$ cat src/rtl/scroll_pkg.sv
// Shared types for the scroll sequencer.
//   cmd_op_t : command opcodes carried on cmd_op
//   state_t  : controller sequencing states
package scroll_pkg;

  typedef enum logic [1:0] {
    CmdNop    = 2'd0,
    CmdSetPos = 2'd1,
    CmdSetVel = 2'd2,
    CmdHalt   = 2'd3
  } cmd_op_t;

  typedef enum logic [1:0] {
    StIdle    = 2'd0,
    StPending = 2'd1,
    StApply   = 2'd2
  } state_t;

endpackage

$ cat src/rtl/offset_step.sv
// Combinational offset step for one axis: result = normalize(base + inc).
// Normalization is wrap modulo SIZE when SCROLL_WRAP_EN is defined,
// otherwise saturation to [0, SIZE-1].
// Ports:
//   base   : current offset or raw position operand (signed)
//   inc    : per-frame velocity, or zero for pure normalization (signed)
//   result : normalized offset in [0, SIZE-1]
module offset_step #(
  parameter int unsigned WIDTH = 12,
  parameter int unsigned SIZE  = 640
) (
  input  logic signed [WIDTH-1:0] base,
  input  logic signed [WIDTH-1:0] inc,
  output logic signed [WIDTH-1:0] result
);

  localparam logic signed [WIDTH:0] SizeW = (WIDTH+1)'(SIZE);
  localparam logic signed [WIDTH:0] MaxW  = (WIDTH+1)'(SIZE - 1);

  logic signed [WIDTH:0] sum;
  logic signed [WIDTH:0] fixed;

  always_comb begin
    // One extra bit so base + inc can never overflow.
    sum = {base[WIDTH-1], base} + {inc[WIDTH-1], inc};
`ifdef SCROLL_WRAP_EN
    // Single correction step; operands are bounded so one is enough.
    if (sum[WIDTH]) begin
      fixed = sum + SizeW;
    end else if (sum >= SizeW) begin
      fixed = sum - SizeW;
    end else begin
      fixed = sum;
    end
`else
    if (sum[WIDTH]) begin
      fixed = '0;
    end else if (sum >= SizeW) begin
      fixed = MaxW;
    end else begin
      fixed = sum;
    end
`endif
    result = fixed[WIDTH-1:0];
  end

endmodule

$ cat src/rtl/scroll_controller.sv
// Frame-synchronous scroll sequencer. Accepts position/velocity commands over
// a valid/ready handshake and commits them only at frame boundaries; in idle
// frames the offsets advance by the current velocity.
// Build option: SCROLL_WRAP_EN selects wrap-around (defined) or saturation.
// Ports:
//   clk, rst_n          : clock, synchronous active-low reset
//   frame_start         : one-cycle pulse at start of vertical blanking
//   cmd_valid/cmd_ready : command handshake
//   cmd_op              : 0 NOP, 1 SET_POS, 2 SET_VEL, 3 HALT
//   cmd_dh, cmd_dv      : signed operands (position or velocity)
//   hoffset, voffset    : registered signed offsets
//   offset_update       : pulses in any cycle the offsets are written
module scroll_controller
  import scroll_pkg::*;
#(
  parameter int unsigned HWIDTH = 12,
  parameter int unsigned VWIDTH = 12,
  parameter int unsigned HSIZE  = 640,
  parameter int unsigned VSIZE  = 480
) (
  input  logic                     clk,
  input  logic                     rst_n,
  input  logic                     frame_start,
  input  logic                     cmd_valid,
  output logic                     cmd_ready,
  input  logic [1:0]               cmd_op,
  input  logic signed [HWIDTH-1:0] cmd_dh,
  input  logic signed [VWIDTH-1:0] cmd_dv,
  output logic signed [HWIDTH-1:0] hoffset,
  output logic signed [VWIDTH-1:0] voffset,
  output logic                     offset_update
);

  state_t                   state_q;
  cmd_op_t                  op_q;
  logic signed [HWIDTH-1:0] dh_q, hvel_q, hoffset_q;
  logic signed [VWIDTH-1:0] dv_q, vvel_q, voffset_q;
  logic                     update_q;
  logic                     ready_q;

  logic signed [HWIDTH-1:0] h_base, h_inc, h_step;
  logic signed [VWIDTH-1:0] v_base, v_inc, v_step;

  // The same steppers serve motion, SET_VEL (motion with the new velocity)
  // and SET_POS (normalize operand with zero increment).
  always_comb begin
    h_base = hoffset_q;
    v_base = voffset_q;
    h_inc  = hvel_q;
    v_inc  = vvel_q;
    if (state_q == StApply) begin
      if (op_q == CmdSetPos) begin
        h_base = dh_q;
        v_base = dv_q;
        h_inc  = '0;
        v_inc  = '0;
      end else if (op_q == CmdSetVel) begin
        h_inc = dh_q;
        v_inc = dv_q;
      end
    end
  end

  offset_step #(
    .WIDTH(HWIDTH),
    .SIZE (HSIZE)
  ) u_hstep (
    .base  (h_base),
    .inc   (h_inc),
    .result(h_step)
  );

  offset_step #(
    .WIDTH(VWIDTH),
    .SIZE (VSIZE)
  ) u_vstep (
    .base  (v_base),
    .inc   (v_inc),
    .result(v_step)
  );

  always_ff @(posedge clk) begin
    if (!rst_n) begin
      state_q   <= StIdle;
      op_q      <= CmdNop;
      dh_q      <= '0;
      dv_q      <= '0;
      hvel_q    <= '0;
      vvel_q    <= '0;
      hoffset_q <= '0;
      voffset_q <= '0;
      update_q  <= 1'b0;
      ready_q   <= 1'b0;
    end else begin
      update_q <= 1'b0;
      unique case (state_q)
        StIdle: begin
          ready_q <= 1'b1;
          // Motion uses the old velocity even if a command is captured now.
          if (frame_start) begin
            hoffset_q <= h_step;
            voffset_q <= v_step;
            update_q  <= 1'b1;
          end
          if (cmd_valid && ready_q && (cmd_op_t'(cmd_op) != CmdNop)) begin
            op_q    <= cmd_op_t'(cmd_op);
            dh_q    <= cmd_dh;
            dv_q    <= cmd_dv;
            state_q <= StPending;
            ready_q <= 1'b0;
          end
        end
        StPending: begin
          if (frame_start) begin
            state_q <= StApply;
          end
        end
        StApply: begin
          unique case (op_q)
            CmdSetPos: begin
              hoffset_q <= h_step;
              voffset_q <= v_step;
              update_q  <= 1'b1;
            end
            CmdSetVel: begin
              hvel_q    <= dh_q;
              vvel_q    <= dv_q;
              hoffset_q <= h_step;
              voffset_q <= v_step;
              update_q  <= 1'b1;
            end
            CmdHalt: begin
              hvel_q <= '0;
              vvel_q <= '0;
            end
            default: ;
          endcase
          state_q <= StIdle;
          ready_q <= 1'b1;
        end
        default: begin
          state_q <= StIdle;
        end
      endcase
    end
  end

  assign cmd_ready     = ready_q;
  assign hoffset       = hoffset_q;
  assign voffset       = voffset_q;
  assign offset_update = update_q;

endmodule

$ cat config.mk
export PLATFORM = asap7
export DESIGN_NAME = scroll_controller
export DESIGN_NICKNAME = d
export VERILOG_FILES = /design/src/rtl/scroll_pkg.sv /design/src/rtl/offset_step.sv /design/src/rtl/scroll_controller.sv
export SDC_FILE = /design/constraint.sdc
export NUM_CORES = 1
export LEC_CHECK = 0
export CORE_AREA = 1 1 14.6 14.8
export CORNER = BC
export CTS_BUF_LIST = BUFx8_ASAP7_75t_R
export DETAILED_ROUTE_END_ITERATION = 7
export DIE_AREA = 0 0 15.6 15.8
export DONT_BUFFER_PORTS = 1
export MAX_ROUTING_LAYER = M5
export PLACE_DENSITY = 0.67
export SYNTH_ARGS = -nofsm -noshare
export SYNTH_HDL_FRONTEND = slang
export SYNTH_SLANG_ARGS = --single-unit
$ cat constraint.sdc
# times in ps, capacitances in fF
create_clock -name clk -period 610 [get_ports clk]
set_clock_uncertainty 10 [all_clocks]
set_input_delay 61 -clock clk [delete_from_list [all_inputs] [get_ports clk]]
set_output_delay 61 -clock clk [all_outputs]
set_load 2 [all_outputs]
==> impl_metrics.py, run 1 <==
metrics = {
    "outcome": {
        "outcome": "finished clean",
    },
    "finish": {
        "drive_above_1_share": 0.3642,
        "area_growth_pct": 0.9462,
        "num-nets-final": 666,
        "diodes": 0,
    },
    "timing": {
        "post-route-period-util": 0.9238,
        "tightestPinTransition_ps": 225.4,
        "rsz0062_at_grt": "false",
        "fmax_mhz": 1775,
        "hold_slack_ps": 8.293,
        "setup_violations": 0,
        "layout_setup_ws_ps": 46.51,
        "setup_tns_ps": 0,
        "layout_min_cycle_time_ps": 563.5,
        "maxSlewViolCount": 0,
        "hold_viol_final": 0,
        "maxSlewHeadroom": 0.2955,
    },
    "die": {
        "dieArea_um2": 246.5,
        "io_pins": 56,
        "core_area_um2": 183.0,
        "start_util": 0.4465,
        "die-width_um": 15.60,
        "num_rows": 50,
        "fp.dieH_um": 15.80,
    },
    "setup_path": {
        "end_kind": "flip-flop",
        "critPathLaunchType": "flip-flop",
        "path_max_fanout": 23,
        "r2r_slack_ps": 47,
        "crit_type": "reg -> reg",
        "crit_required_ps": 634,
        "crit_arrival_ps": 587,
    },
    "logic_synthesis": {
        "synthesis.area_um2": 81.71,
        "synth_ff_type": "DFFHQNx1",
        "yosys_register_bits": 73,
        "synth.area.top_cells": "DFFHQNx1 (26%), OA211x2 (6.6%), AO21x1 (6.2%), OA21x2 (5.7%), AND2x2 (4.6%)",
        "synth_area_leader_cell": "DFFHQNx1",
        "synthArstFlopShare": 0,
        "yosysSeqAreaShare": 0.2605,
        "synth_cells": 672,
        "synth_commonest_cells": "DFFHQNx1 (73), AO21x1 (58), BUFx2 (47)",
        "yosys_warnings": 1,
        "synth.most_common_cell": "DFFHQNx1",
        "yosysUniqueCellTypes": 47,
        "syn_area_per_cell_um2": 0.1216,
        "synth_top_area_frac": 0.2605,
    },
    "hold_path": {
        "hold_path.class": "in -> reg",
    },
    "clocking": {
        "cts_setup_buffers": 0,
        "insertion_delay_ps": 42,
        "cts_made_buffers": 9,
        "cts_resized": 0,
        "htreeDepth": 3,
        "cts_sinks": 73,
        "cts_hold_buf": 0,
        "path_clk_slew_ps": 13,
        "root_buffer": "BUFx8",
        "cts_tree": "built",
        "clockBufferDepth": 2,
    },
    "route": {
        "ant_nets": 0,
        "drt_iter0_drc": 201,
        "drc": 0,
        "drt-m2-wl_um": 727,
        "wl_per_cell_um": 2.488,
        "via_per_inst": 8.383,
        "m4_length_um": 161,
        "wirelength_mm": 1.834,
        "wl_m3_um": 892,
        "drt_pass1_iterations": 4,
        "vias": 6178,
    },
    "power_and_ir_drop": {
        "p_leak_uw": 0.05694,
        "internal_power_uw": 284.5,
        "pwr-share-seq": 0.501,
        "pwr-share-comb": 0.102,
        "sw_frac_of_total": 0.2746,
        "ir_drop_mv": 1.502,
        "switchingPower_uw": 107.7,
        "p_clk_frac": 0.397,
        "power_density_mw_per_mm2": 4756,
    },
    "global_routing": {
        "groute.usage.overall": 0.1186,
        "grt_pass1_vias": 5600,
        "grt_max_degree": 65,
        "grt_pass1_wl_mm": 2.880,
        "grt_overflow": 0,
    },
    "run": {
        "cap_violations": 0,
    },
    "place": {
        "place_ws_ps": 55.27,
        "numPortBuffers": 0,
        "place_congestion": 0.5898,
        "place_hpwl_mm": 1.331,
    },
}
## cells in the final DEF, fill, tap and decap left out, types with 4 or more instances in the layout
| cell | n |
|---|---|
| DFFHQNx1 | 73 |
| AO21x1 | 58 |
| OA21x2 | 46 |
| OA211x2 | 46 |
| INVx1 | 44 |
| AND2x2 | 43 |
| NAND2x1 | 39 |
| NOR2x1 | 26 |
| OR3x1 | 26 |
| OR2x2 | 26 |
| OR4x1 | 18 |
| AND3x1 | 16 |
| OAI21x1 | 15 |
| AND5x1 | 14 |
| AO32x1 | 12 |
| AOI21x1 | 11 |
| XNOR2x2 | 11 |
| OR5x1 | 10 |
| BUFx8 | 10 |
| OAI22x1 | 8 |
| OA22x2 | 8 |
| XOR2x2 | 8 |
| BUFx3 | 8 |
| AND4x1 | 7 |
| NAND3x1 | 6 |
| AO31x2 | 5 |
| TIELOx1 | 5 |
| AO221x1 | 4 |
| OA31x2 | 4 |
| FAx1 | 4 |
## power by group through the flow
stage	clock [uW]	sequential, uW	combinational [uW]
2_1_floorplan	0	200	43.0
3_3_place_gp	0	202	39.3
3_5_place_dp	0	202	39.6
4_1_cts	157	196	39.8
5_1_grt	163	197	42.0
6_report	156	197	40.1
## cell families after synthesis
kind of cell               share of synthesized area
buffers and inverters                        0.08940
adders and majority gates                    0.01320
other                                      0.0005353
DFF                                           0.2605
AOI/OAI and AO/OA                             0.3221
and+or+nand+nor                               0.2727
xor gates and xnor gates                     0.04158
## registers in the layout, indices dropped and copies added, names as in the netlist
register       cells
offset_update      1
state_q            2
vvel_q            12
voffset            9
op_q               2
hvel_q            12
cmd_ready          1
dv_q              12
dh_q              12
hoffset           10
## metal layers
layer  vias up  GRT usage  share of wire
M3         390     0.1828           0.49
M6           0          -              0
M2        3398     0.2135           0.40
M4          50    0.02067          0.088
M5           0    0.02611          0.028
M7           -          -              0
M1        2340          -              -
## final cells by class
type,instances,area (um2)
sequential,73,21.29
clock inverter,6,0.5249
clock buffer,10,1.750
multi-input combinational,490,53.07
tie,5,0.2187
inverter,45,2.012
tap,100,2.916
timing repair buffer,8,0.6998
fill,930,100.5
## stage by stage
stage | util | total power [uW] | instances | cell area (um2)
floorplan | - | 243.3 | 676 | 81.88
finish | 0.4508 | 392.2 | 737 | 82.48
global placement | 0.4383 | 241.4 | 721 | 80.20
global route | 0.4508 | 401.4 | 737 | 82.48
CTS | 0.4508 | 393.3 | 737 | 82.48
detailed placement | 0.4383 | 241.7 | 721 | 80.20
## path summary, 6_finish.rpt
check | start | to | cells after the start
min reg2reg | vvel_q[9] | vvel_q[9] | 2
max | state_q[1] | voffset[1] | 17
max reg2reg | state_q[1] | voffset[1] | 17
min | frame_start | state_q[1] | 1
## critical path: stages, from the launching register on
cell and delay (ps):
DFFHQNx1 36, BUFx3 26, INVx1 56, AND4x1 49, OA221x2 41, AO32x1 30, OR4x1 31, OR3x1 28
AND2x2 19, OA21x2 17, OR3x1 22, FAx1 56, INVx1 16, AND5x1 19, OR4x1 26, OA31x2 23
NAND2x2 15, OA211x2 23
(Power assumes the default switching activity.)
==> inputs of run 2 (changes only) <==
--- a/config.mk
+++ b/config.mk
@@ -7,7 +7,6 @@
 export LEC_CHECK = 0
 export CORE_AREA = 1 1 14.6 14.8
 export CORNER = BC
-export CTS_BUF_LIST = BUFx8_ASAP7_75t_R
 export DETAILED_ROUTE_END_ITERATION = 7
 export DIE_AREA = 0 0 15.6 15.8
 export DONT_BUFFER_PORTS = 1
==> impl_metrics.py, run 2 (synthesis results as in run 1) <==
metrics = {
    "outcome": {
        "outcome": "finished clean",
    },
    "timing": {
        "hold_viol_final": 0,
        "maxSlewHeadroom": 0.2992,
        "fmax_mhz": 1771,
        "setup_tns_ps": 0,
        "post-route-period-util": 0.9258,
        "maxSlewViolCount": 0,
        "layout_min_cycle_time_ps": 564.7,
        "layout_setup_ws_ps": 45.28,
        "setup_violations": 0,
        "tightestPinTransition_ps": 224.3,
        "rsz0062_at_grt": "false",
    },
    "global_routing": {
        "groute.usage.overall": 0.1189,
        "grt_overflow": 0,
        "grt_pass1_wl_mm": 2.885,
        "grt_use_m3": 0.1833,
        "use_m2": 0.2128,
        "grt_pass1_vias": 5614,
        "grt_max_degree": 65,
        "m4_usage": 0.02242,
        "busiest_layer": "M2",
    },
    "die": {
        "num_rows": 50,
        "dieArea_um2": 246.5,
        "io_pins": 56,
        "die-width_um": 15.60,
        "start_util": 0.4465,
        "fp.dieH_um": 15.80,
        "core_area_um2": 183.0,
    },
    "hold_path": {
        "min_path_cells": 2,
        "hold_end": "op_q[0]",
        "min_from": "cmd_op[0]",
        "hold_path.class": "in -> reg",
    },
    "clocking": {
        "cts_made_buffers": 9,
        "htreeDepth": 3,
        "insertion_delay_ps": 49,
        "cts_resized": 0,
        "clockBufferDepth": 2,
        "cts_tree": "built",
        "root_buffer": "BUFx4",
        "cts_setup_buffers": 0,
        "cts_sinks": 73,
        "path_clk_slew_ps": 19,
    },
    "route": {
        "wirelength_mm": 1.841,
        "drt_pass1_iterations": 4,
        "via_per_inst": 8.413,
        "ant_nets": 0,
        "vias": 6209,
        "drc": 0,
        "drt_iter0_drc": 180,
        "wl_per_cell_um": 2.495,
    },
    "setup_path": {
        "path_max_fanout": 23,
        "crit_path_start": "state_q[1]",
        "crit_required_ps": 640,
        "r2r_slack_ps": 45,
        "regToRegStartpoint": "state_q[1]",
        "crit_arrival_ps": 595,
        "timing.rr.end": "voffset[1]",
        "r2r_cells": 17,
        "critPathLaunchType": "flip-flop",
        "end_kind": "flip-flop",
        "crit_type": "reg -> reg",
    },
    "finish": {
        "layout_common_cells": "DFFHQNx1 (73), AO21x1 (58), OA21x2 (46), OA211x2 (46)",
        "fin_area_um2": 82.57,
        "nFillCells": 917,
        "area_growth_pct": 1.053,
        "final_common_cell": "DFFHQNx1",
        "drive_above_1_share": 0.3668,
        "diodes": 0,
        "fin_cells": 738,
        "num-nets-final": 667,
    },
    "run": {
        "cap_violations": 0,
    },
    "power_and_ir_drop": {
        "power_density_mw_per_mm2": 4801,
        "p_leak_uw": 0.05705,
        "ir_drop_mv": 1.565,
    },
    "place": {
        "dpl_cell_area_um2": 80.20,
        "numPortBuffers": 0,
        "place_congestion": 0.5898,
        "place_inst": 721,
        "place_ws_ps": 55.27,
        "place_hpwl_mm": 1.331,
    },
}
[run 2: cell types whose count changed in the layout (fill, tap and decap cells not counted), sizes merged]
cell  delta
BUF      +4
INV      -3
[run 2: report_power, final]
part,total (uW),switching (uW),internal [uW]
logic,40.3,24.2,16.0
registers,195,8.08,187
clock network,161,72.2,88.6
total,396,105,292
[run 2: how the worst max path moves through the flow]
stage	to	slack [ps]
2_1_floorplan	voffset[1]	152
3_3_place_gp	voffset[1]	67
3_5_place_dp	voffset[3]	55
4_1_cts	voffset[3]	56
5_1_grt	voffset[1]	33
6_report	voffset[1]	45
[run 2: area by class of cell]
type	count	area, um2	share of cell area
tap	100	2.916	0.03532
timing repair buffer	9	0.7727	0.009359
clock inverter	3	0.3062	0.003708
multi-input combinational	490	53.07	0.6428
tie	5	0.2187	0.002649
clock buffer	13	1.983	0.02402
inverter	45	2.012	0.02437
sequential	73	21.29	0.2578
[run 2: stage by stage]
step	hold WS [ps]	util	total power, uW
final	4.911	0.4512	396.4
after global routing	1.298	0.4512	405.4
after CTS	2.621	0.4512	397.8
after detailed placement	37.28	0.4383	241.7
after global placement	37.79	0.4383	241.4
after floorplan	36.59	-	243.3
[run 2: repair_timing]
| action | CTS | global route |
|---|---|---|
| endpoints found under the hold margin | 1 | 0 |
| hold buffers | 1 | 0 |
| endpoints found under the setup margin | 0 | 0 |
[run 2: worst max-delay path: stages (launching register included)]
cell	delay (ps)
DFFHQNx1	38
BUFx3	27
INVx1	56
AND4x1	50
OA221x2	41
AO32x1	30
OR4x1	31
OR3x1	28
AND2x2	19
OA21x2	17
OR3x1	22
FAx1	57
INVx1	16
AND5x1	19
OR4x1	26
OA31x2	24
NAND2x2	15
OA211x2	23
[run 2: routing by layer]
layer,routed length (um),share of wire
M2,739,0.40
M3,897,0.49
M4,154,0.084
M5,50,0.027
M6,0,0
M7,0,0
==> inputs of run 3 (changes only) <==
--- a/config.mk
+++ b/config.mk
@@ -5,13 +5,14 @@
 export SDC_FILE = /design/constraint.sdc
 export NUM_CORES = 1
 export LEC_CHECK = 0
-export CORE_AREA = 1 1 14.6 14.8
+export ABC_AREA = 1
+export BUFFER_PORTS_ARGS = -buffer_cell BUFx2_ASAP7_75t_R
+export CORE_AREA = 1 1 14.5 14.7
 export CORNER = BC
 export DETAILED_ROUTE_END_ITERATION = 7
-export DIE_AREA = 0 0 15.6 15.8
-export DONT_BUFFER_PORTS = 1
+export DIE_AREA = 0 0 15.5 15.7
 export MAX_ROUTING_LAYER = M5
-export PLACE_DENSITY = 0.67
+export PLACE_DENSITY = 0.69
 export SYNTH_ARGS = -nofsm -noshare
 export SYNTH_HDL_FRONTEND = slang
 export SYNTH_SLANG_ARGS = --single-unit
==> impl_metrics.py, run 3 <==
metrics = {
    "timing": {
        "post-route-period-util": 0.8221,
        "layout_min_cycle_time_ps": 501.5,
        "maxSlewHeadroom": 0.3980,
        "tightestPinTransition_ps": 192.7,
        "rsz0062_at_grt": "false",
        "setup_tns_ps": 0,
        "maxSlewViolCount": 0,
        "fmax_mhz": 1994,
        "setup_violations": 0,
        "hold_viol_final": 0,
    },
    "route": {
        "ant_nets": 0,
        "drc": 0,
        "via_per_inst": 6.612,
        "drt-m2-wl_um": 696,
        "wl_per_cell_um": 1.913,
        "vias": 5409,
        "wirelength_mm": 1.565,
        "wl_m3_um": 720,
        "drt_pass1_iterations": 3,
        "m4_length_um": 111,
        "drt_iter0_drc": 105,
    },
    "logic_synthesis": {
        "yosysSeqAreaShare": 0.2646,
        "yosys_warnings": 1,
        "synthArstFlopShare": 0,
        "synth_area_leader_cell": "DFFHQNx1",
        "syn_area_per_cell_um2": 0.1181,
        "synth_top_area_frac": 0.2646,
        "synth.most_common_cell": "NAND2x1",
        "synth_cells": 681,
        "synth_commonest_cells": "NAND2x1 (93), INVx1 (87), DFFHQNx1 (73)",
        "synthesis.area_um2": 80.44,
        "synth.area.top_cells": "DFFHQNx1 (26%), NAND2x1 (10%), OAI21x1 (8.1%), AOI21x1 (8.0%), OA21x2 (7.4%)",
        "yosysUniqueCellTypes": 38,
        "yosys_register_bits": 73,
        "synth_ff_type": "DFFHQNx1",
    },
    "setup_path": {
        "end_kind": "flip-flop",
        "crit_required_ps": 635,
        "path_delay_family": "compound AO/OA/AOI/OAI gates",
        "timing.rr.end": "hoffset[1]",
        "cp_cell_sequence": "INVx2 > NAND2x2 > AOI21x1 > INVx1 > AO21x1 > XOR2x2 > NAND2x1 > INVx1 > AOI21x1 > OAI21x1 > AO21x1 > AND2x2 > FAx1 > INVx1 > AOI21x1 > NAND2x1 > INVx2 > OAI21x1 > OAI21x1 > AOI21x1",
        "path_max_fanout": 12,
        "crit_type": "reg -> reg",
        "crit_buf_inv": 5,
        "slowest_stage": "DFFHQNx1",
        "regToRegStartpoint": "op_q[1]",
        "path_common_cell": "AOI21x1",
        "cpPeakStageDelay_ps": 61,
        "critPathLaunchType": "flip-flop",
        "crit_arrival_ps": 527,
        "r2r_slack_ps": 108,
        "r2r_cells": 20,
    },
    "die": {
        "core_area_um2": 181.5,
        "start_util": 0.4431,
        "io_pins": 56,
        "dieArea_um2": 243.4,
        "die-width_um": 15.50,
        "fp.dieH_um": 15.70,
        "num_rows": 50,
    },
    "global_routing": {
        "use_m2": 0.1999,
        "grt_pass1_vias": 5133,
        "groute.usage.overall": 0.1037,
        "grt_overflow": 0,
        "m4_usage": 0.01667,
        "grt_use_m3": 0.1494,
        "grt_max_degree": 41,
        "busiest_layer": "M2",
        "grt_pass1_wl_mm": 2.510,
    },
    "clocking": {
        "insertion_delay_ps": 49,
        "cts_resized": 0,
        "cts_setup_buffers": 0,
        "cts_sinks": 73,
        "cts_hold_buf": 0,
        "cts_tree": "built",
        "htreeDepth": 3,
        "cts_made_buffers": 9,
        "root_buffer": "BUFx4",
        "path_clk_slew_ps": 20,
        "clockBufferDepth": 2,
    },
    "place": {
        "numPortBuffers": 50,
        "place_hpwl_mm": 1.224,
        "place_congestion": 0.6053,
    },
    "hold_path": {
        "min_from": "frame_start",
        "min_path_cells": 2,
        "hold_path.class": "in -> reg",
        "hold_end": "state_q[1]",
    },
    "finish": {
        "diodes": 0,
        "layout_common_cells": "NAND2x1 (93), INVx1 (87), DFFHQNx1 (73), NOR2x1 (62), OA21x2 (58)",
        "num-nets-final": 747,
        "area_growth_pct": 7.395,
        "final_common_cell": "NAND2x1",
        "drive_above_1_share": 0.3078,
    },
    "power_and_ir_drop": {
        "power_density_mw_per_mm2": 4613,
        "total_power_uw": 398.5,
        "ir_drop_mv": 1.645,
        "p_leak_uw": 0.05901,
    },
    "outcome": {
        "outcome": "finished clean",
    },
    "run": {
        "cap_violations": 0,
    },
}
[run 3: cell types whose count changed after synthesis, sizes merged, moves of 20 or more]
cell   change
NAND2     +63
BUF       -30
OAI21     +41
AO21      -21
OR2       -20
OR3       -25
OA211     -38
NOR2      +43
INV       +50
AOI21     +44
[run 3: metal layers]
metal / vias to the layer above / share of wire
M5: 0 / 0.024
M3: 224 / 0.46
M6: 0 / 0
M7: - / 0
M1: 2221 / -
M2: 2927 / 0.44
M4: 37 / 0.071
[run 3: kinds of logic (layout without fill, tap and decap cells)]
kind of cell,after synthesis,after routing,share of synthesized area
buffers and inverters,128,161,0.09299
and+or+nand+nor,225,225,0.2742
other,1,5,0.0005438
adders and majority gates,4,4,0.01015
xor gates and xnor gates,32,32,0.06453
DFF,73,73,0.2646
AOI/OAI and AO/OA,218,218,0.2929
[run 3: worst max path at each step]
stage / start / end / cells past startpoint
finish: op_q[1] / hoffset[1] / 20
CTS: op_q[1] / hoffset[6] / 20
floorplan: state_q[1] / hoffset[0] / 22
detailed placement: op_q[1] / hoffset[1] / 20
global route: op_q[1] / hoffset[1] / 20
global placement: op_q[1] / hoffset[6] / 20
[run 3: per-stage QoR]
step	instance area (um2)	setup slack, ps	util	std cells	hold WS [ps]
floorplan	80.61	193.8	-	685	34.10
global placement	84.07	123.1	0.4631	802	35.36
detailed placement	84.07	112.9	0.4631	802	35.89
CTS	86.39	110.6	0.4759	818	12.44
global route	86.39	89.19	0.4759	818	11.81
finish	86.39	108.5	0.4759	818	13.85
[run 3: report_power, final]
group | switching [uW] | leakage, uW | internal [uW]
Sequential | 5.23 | 0.0120 | 187
Clock | 73.4 | 0.00200 | 90.2
Combinational | 25.8 | 0.0450 | 16.8
[run 3: layout make-up]
| type | instances | area, um2 |
|---|---|---|
| Fill cell | 934 | 95.13 |
| Multi-Input combinational cell | 479 | 51.63 |
| Sequential cell | 73 | 21.29 |
| Inverter | 95 | 4.374 |
| Timing Repair Buffer | 50 | 3.645 |
| Tap cell | 100 | 2.916 |
| Clock buffer | 13 | 2.027 |
| Clock inverter | 3 | 0.2916 |
| Tie cell | 5 | 0.2187 |
[run 3: worst register-to-register path, stage delays in order (launching register included)]
cell	delay, ps
DFFHQNx1	61
INVx2	34
NAND2x2	18
AOI21x1	44
INVx1	55
AO21x1	32
XOR2x2	28
NAND2x1	11
INVx1	12
AOI21x1	12
OAI21x1	16
AO21x1	19
AND2x2	16
FAx1	36
INVx1	12
AOI21x1	8
NAND2x1	16
INVx2	8
OAI21x1	16
OAI21x1	14
AOI21x1	11
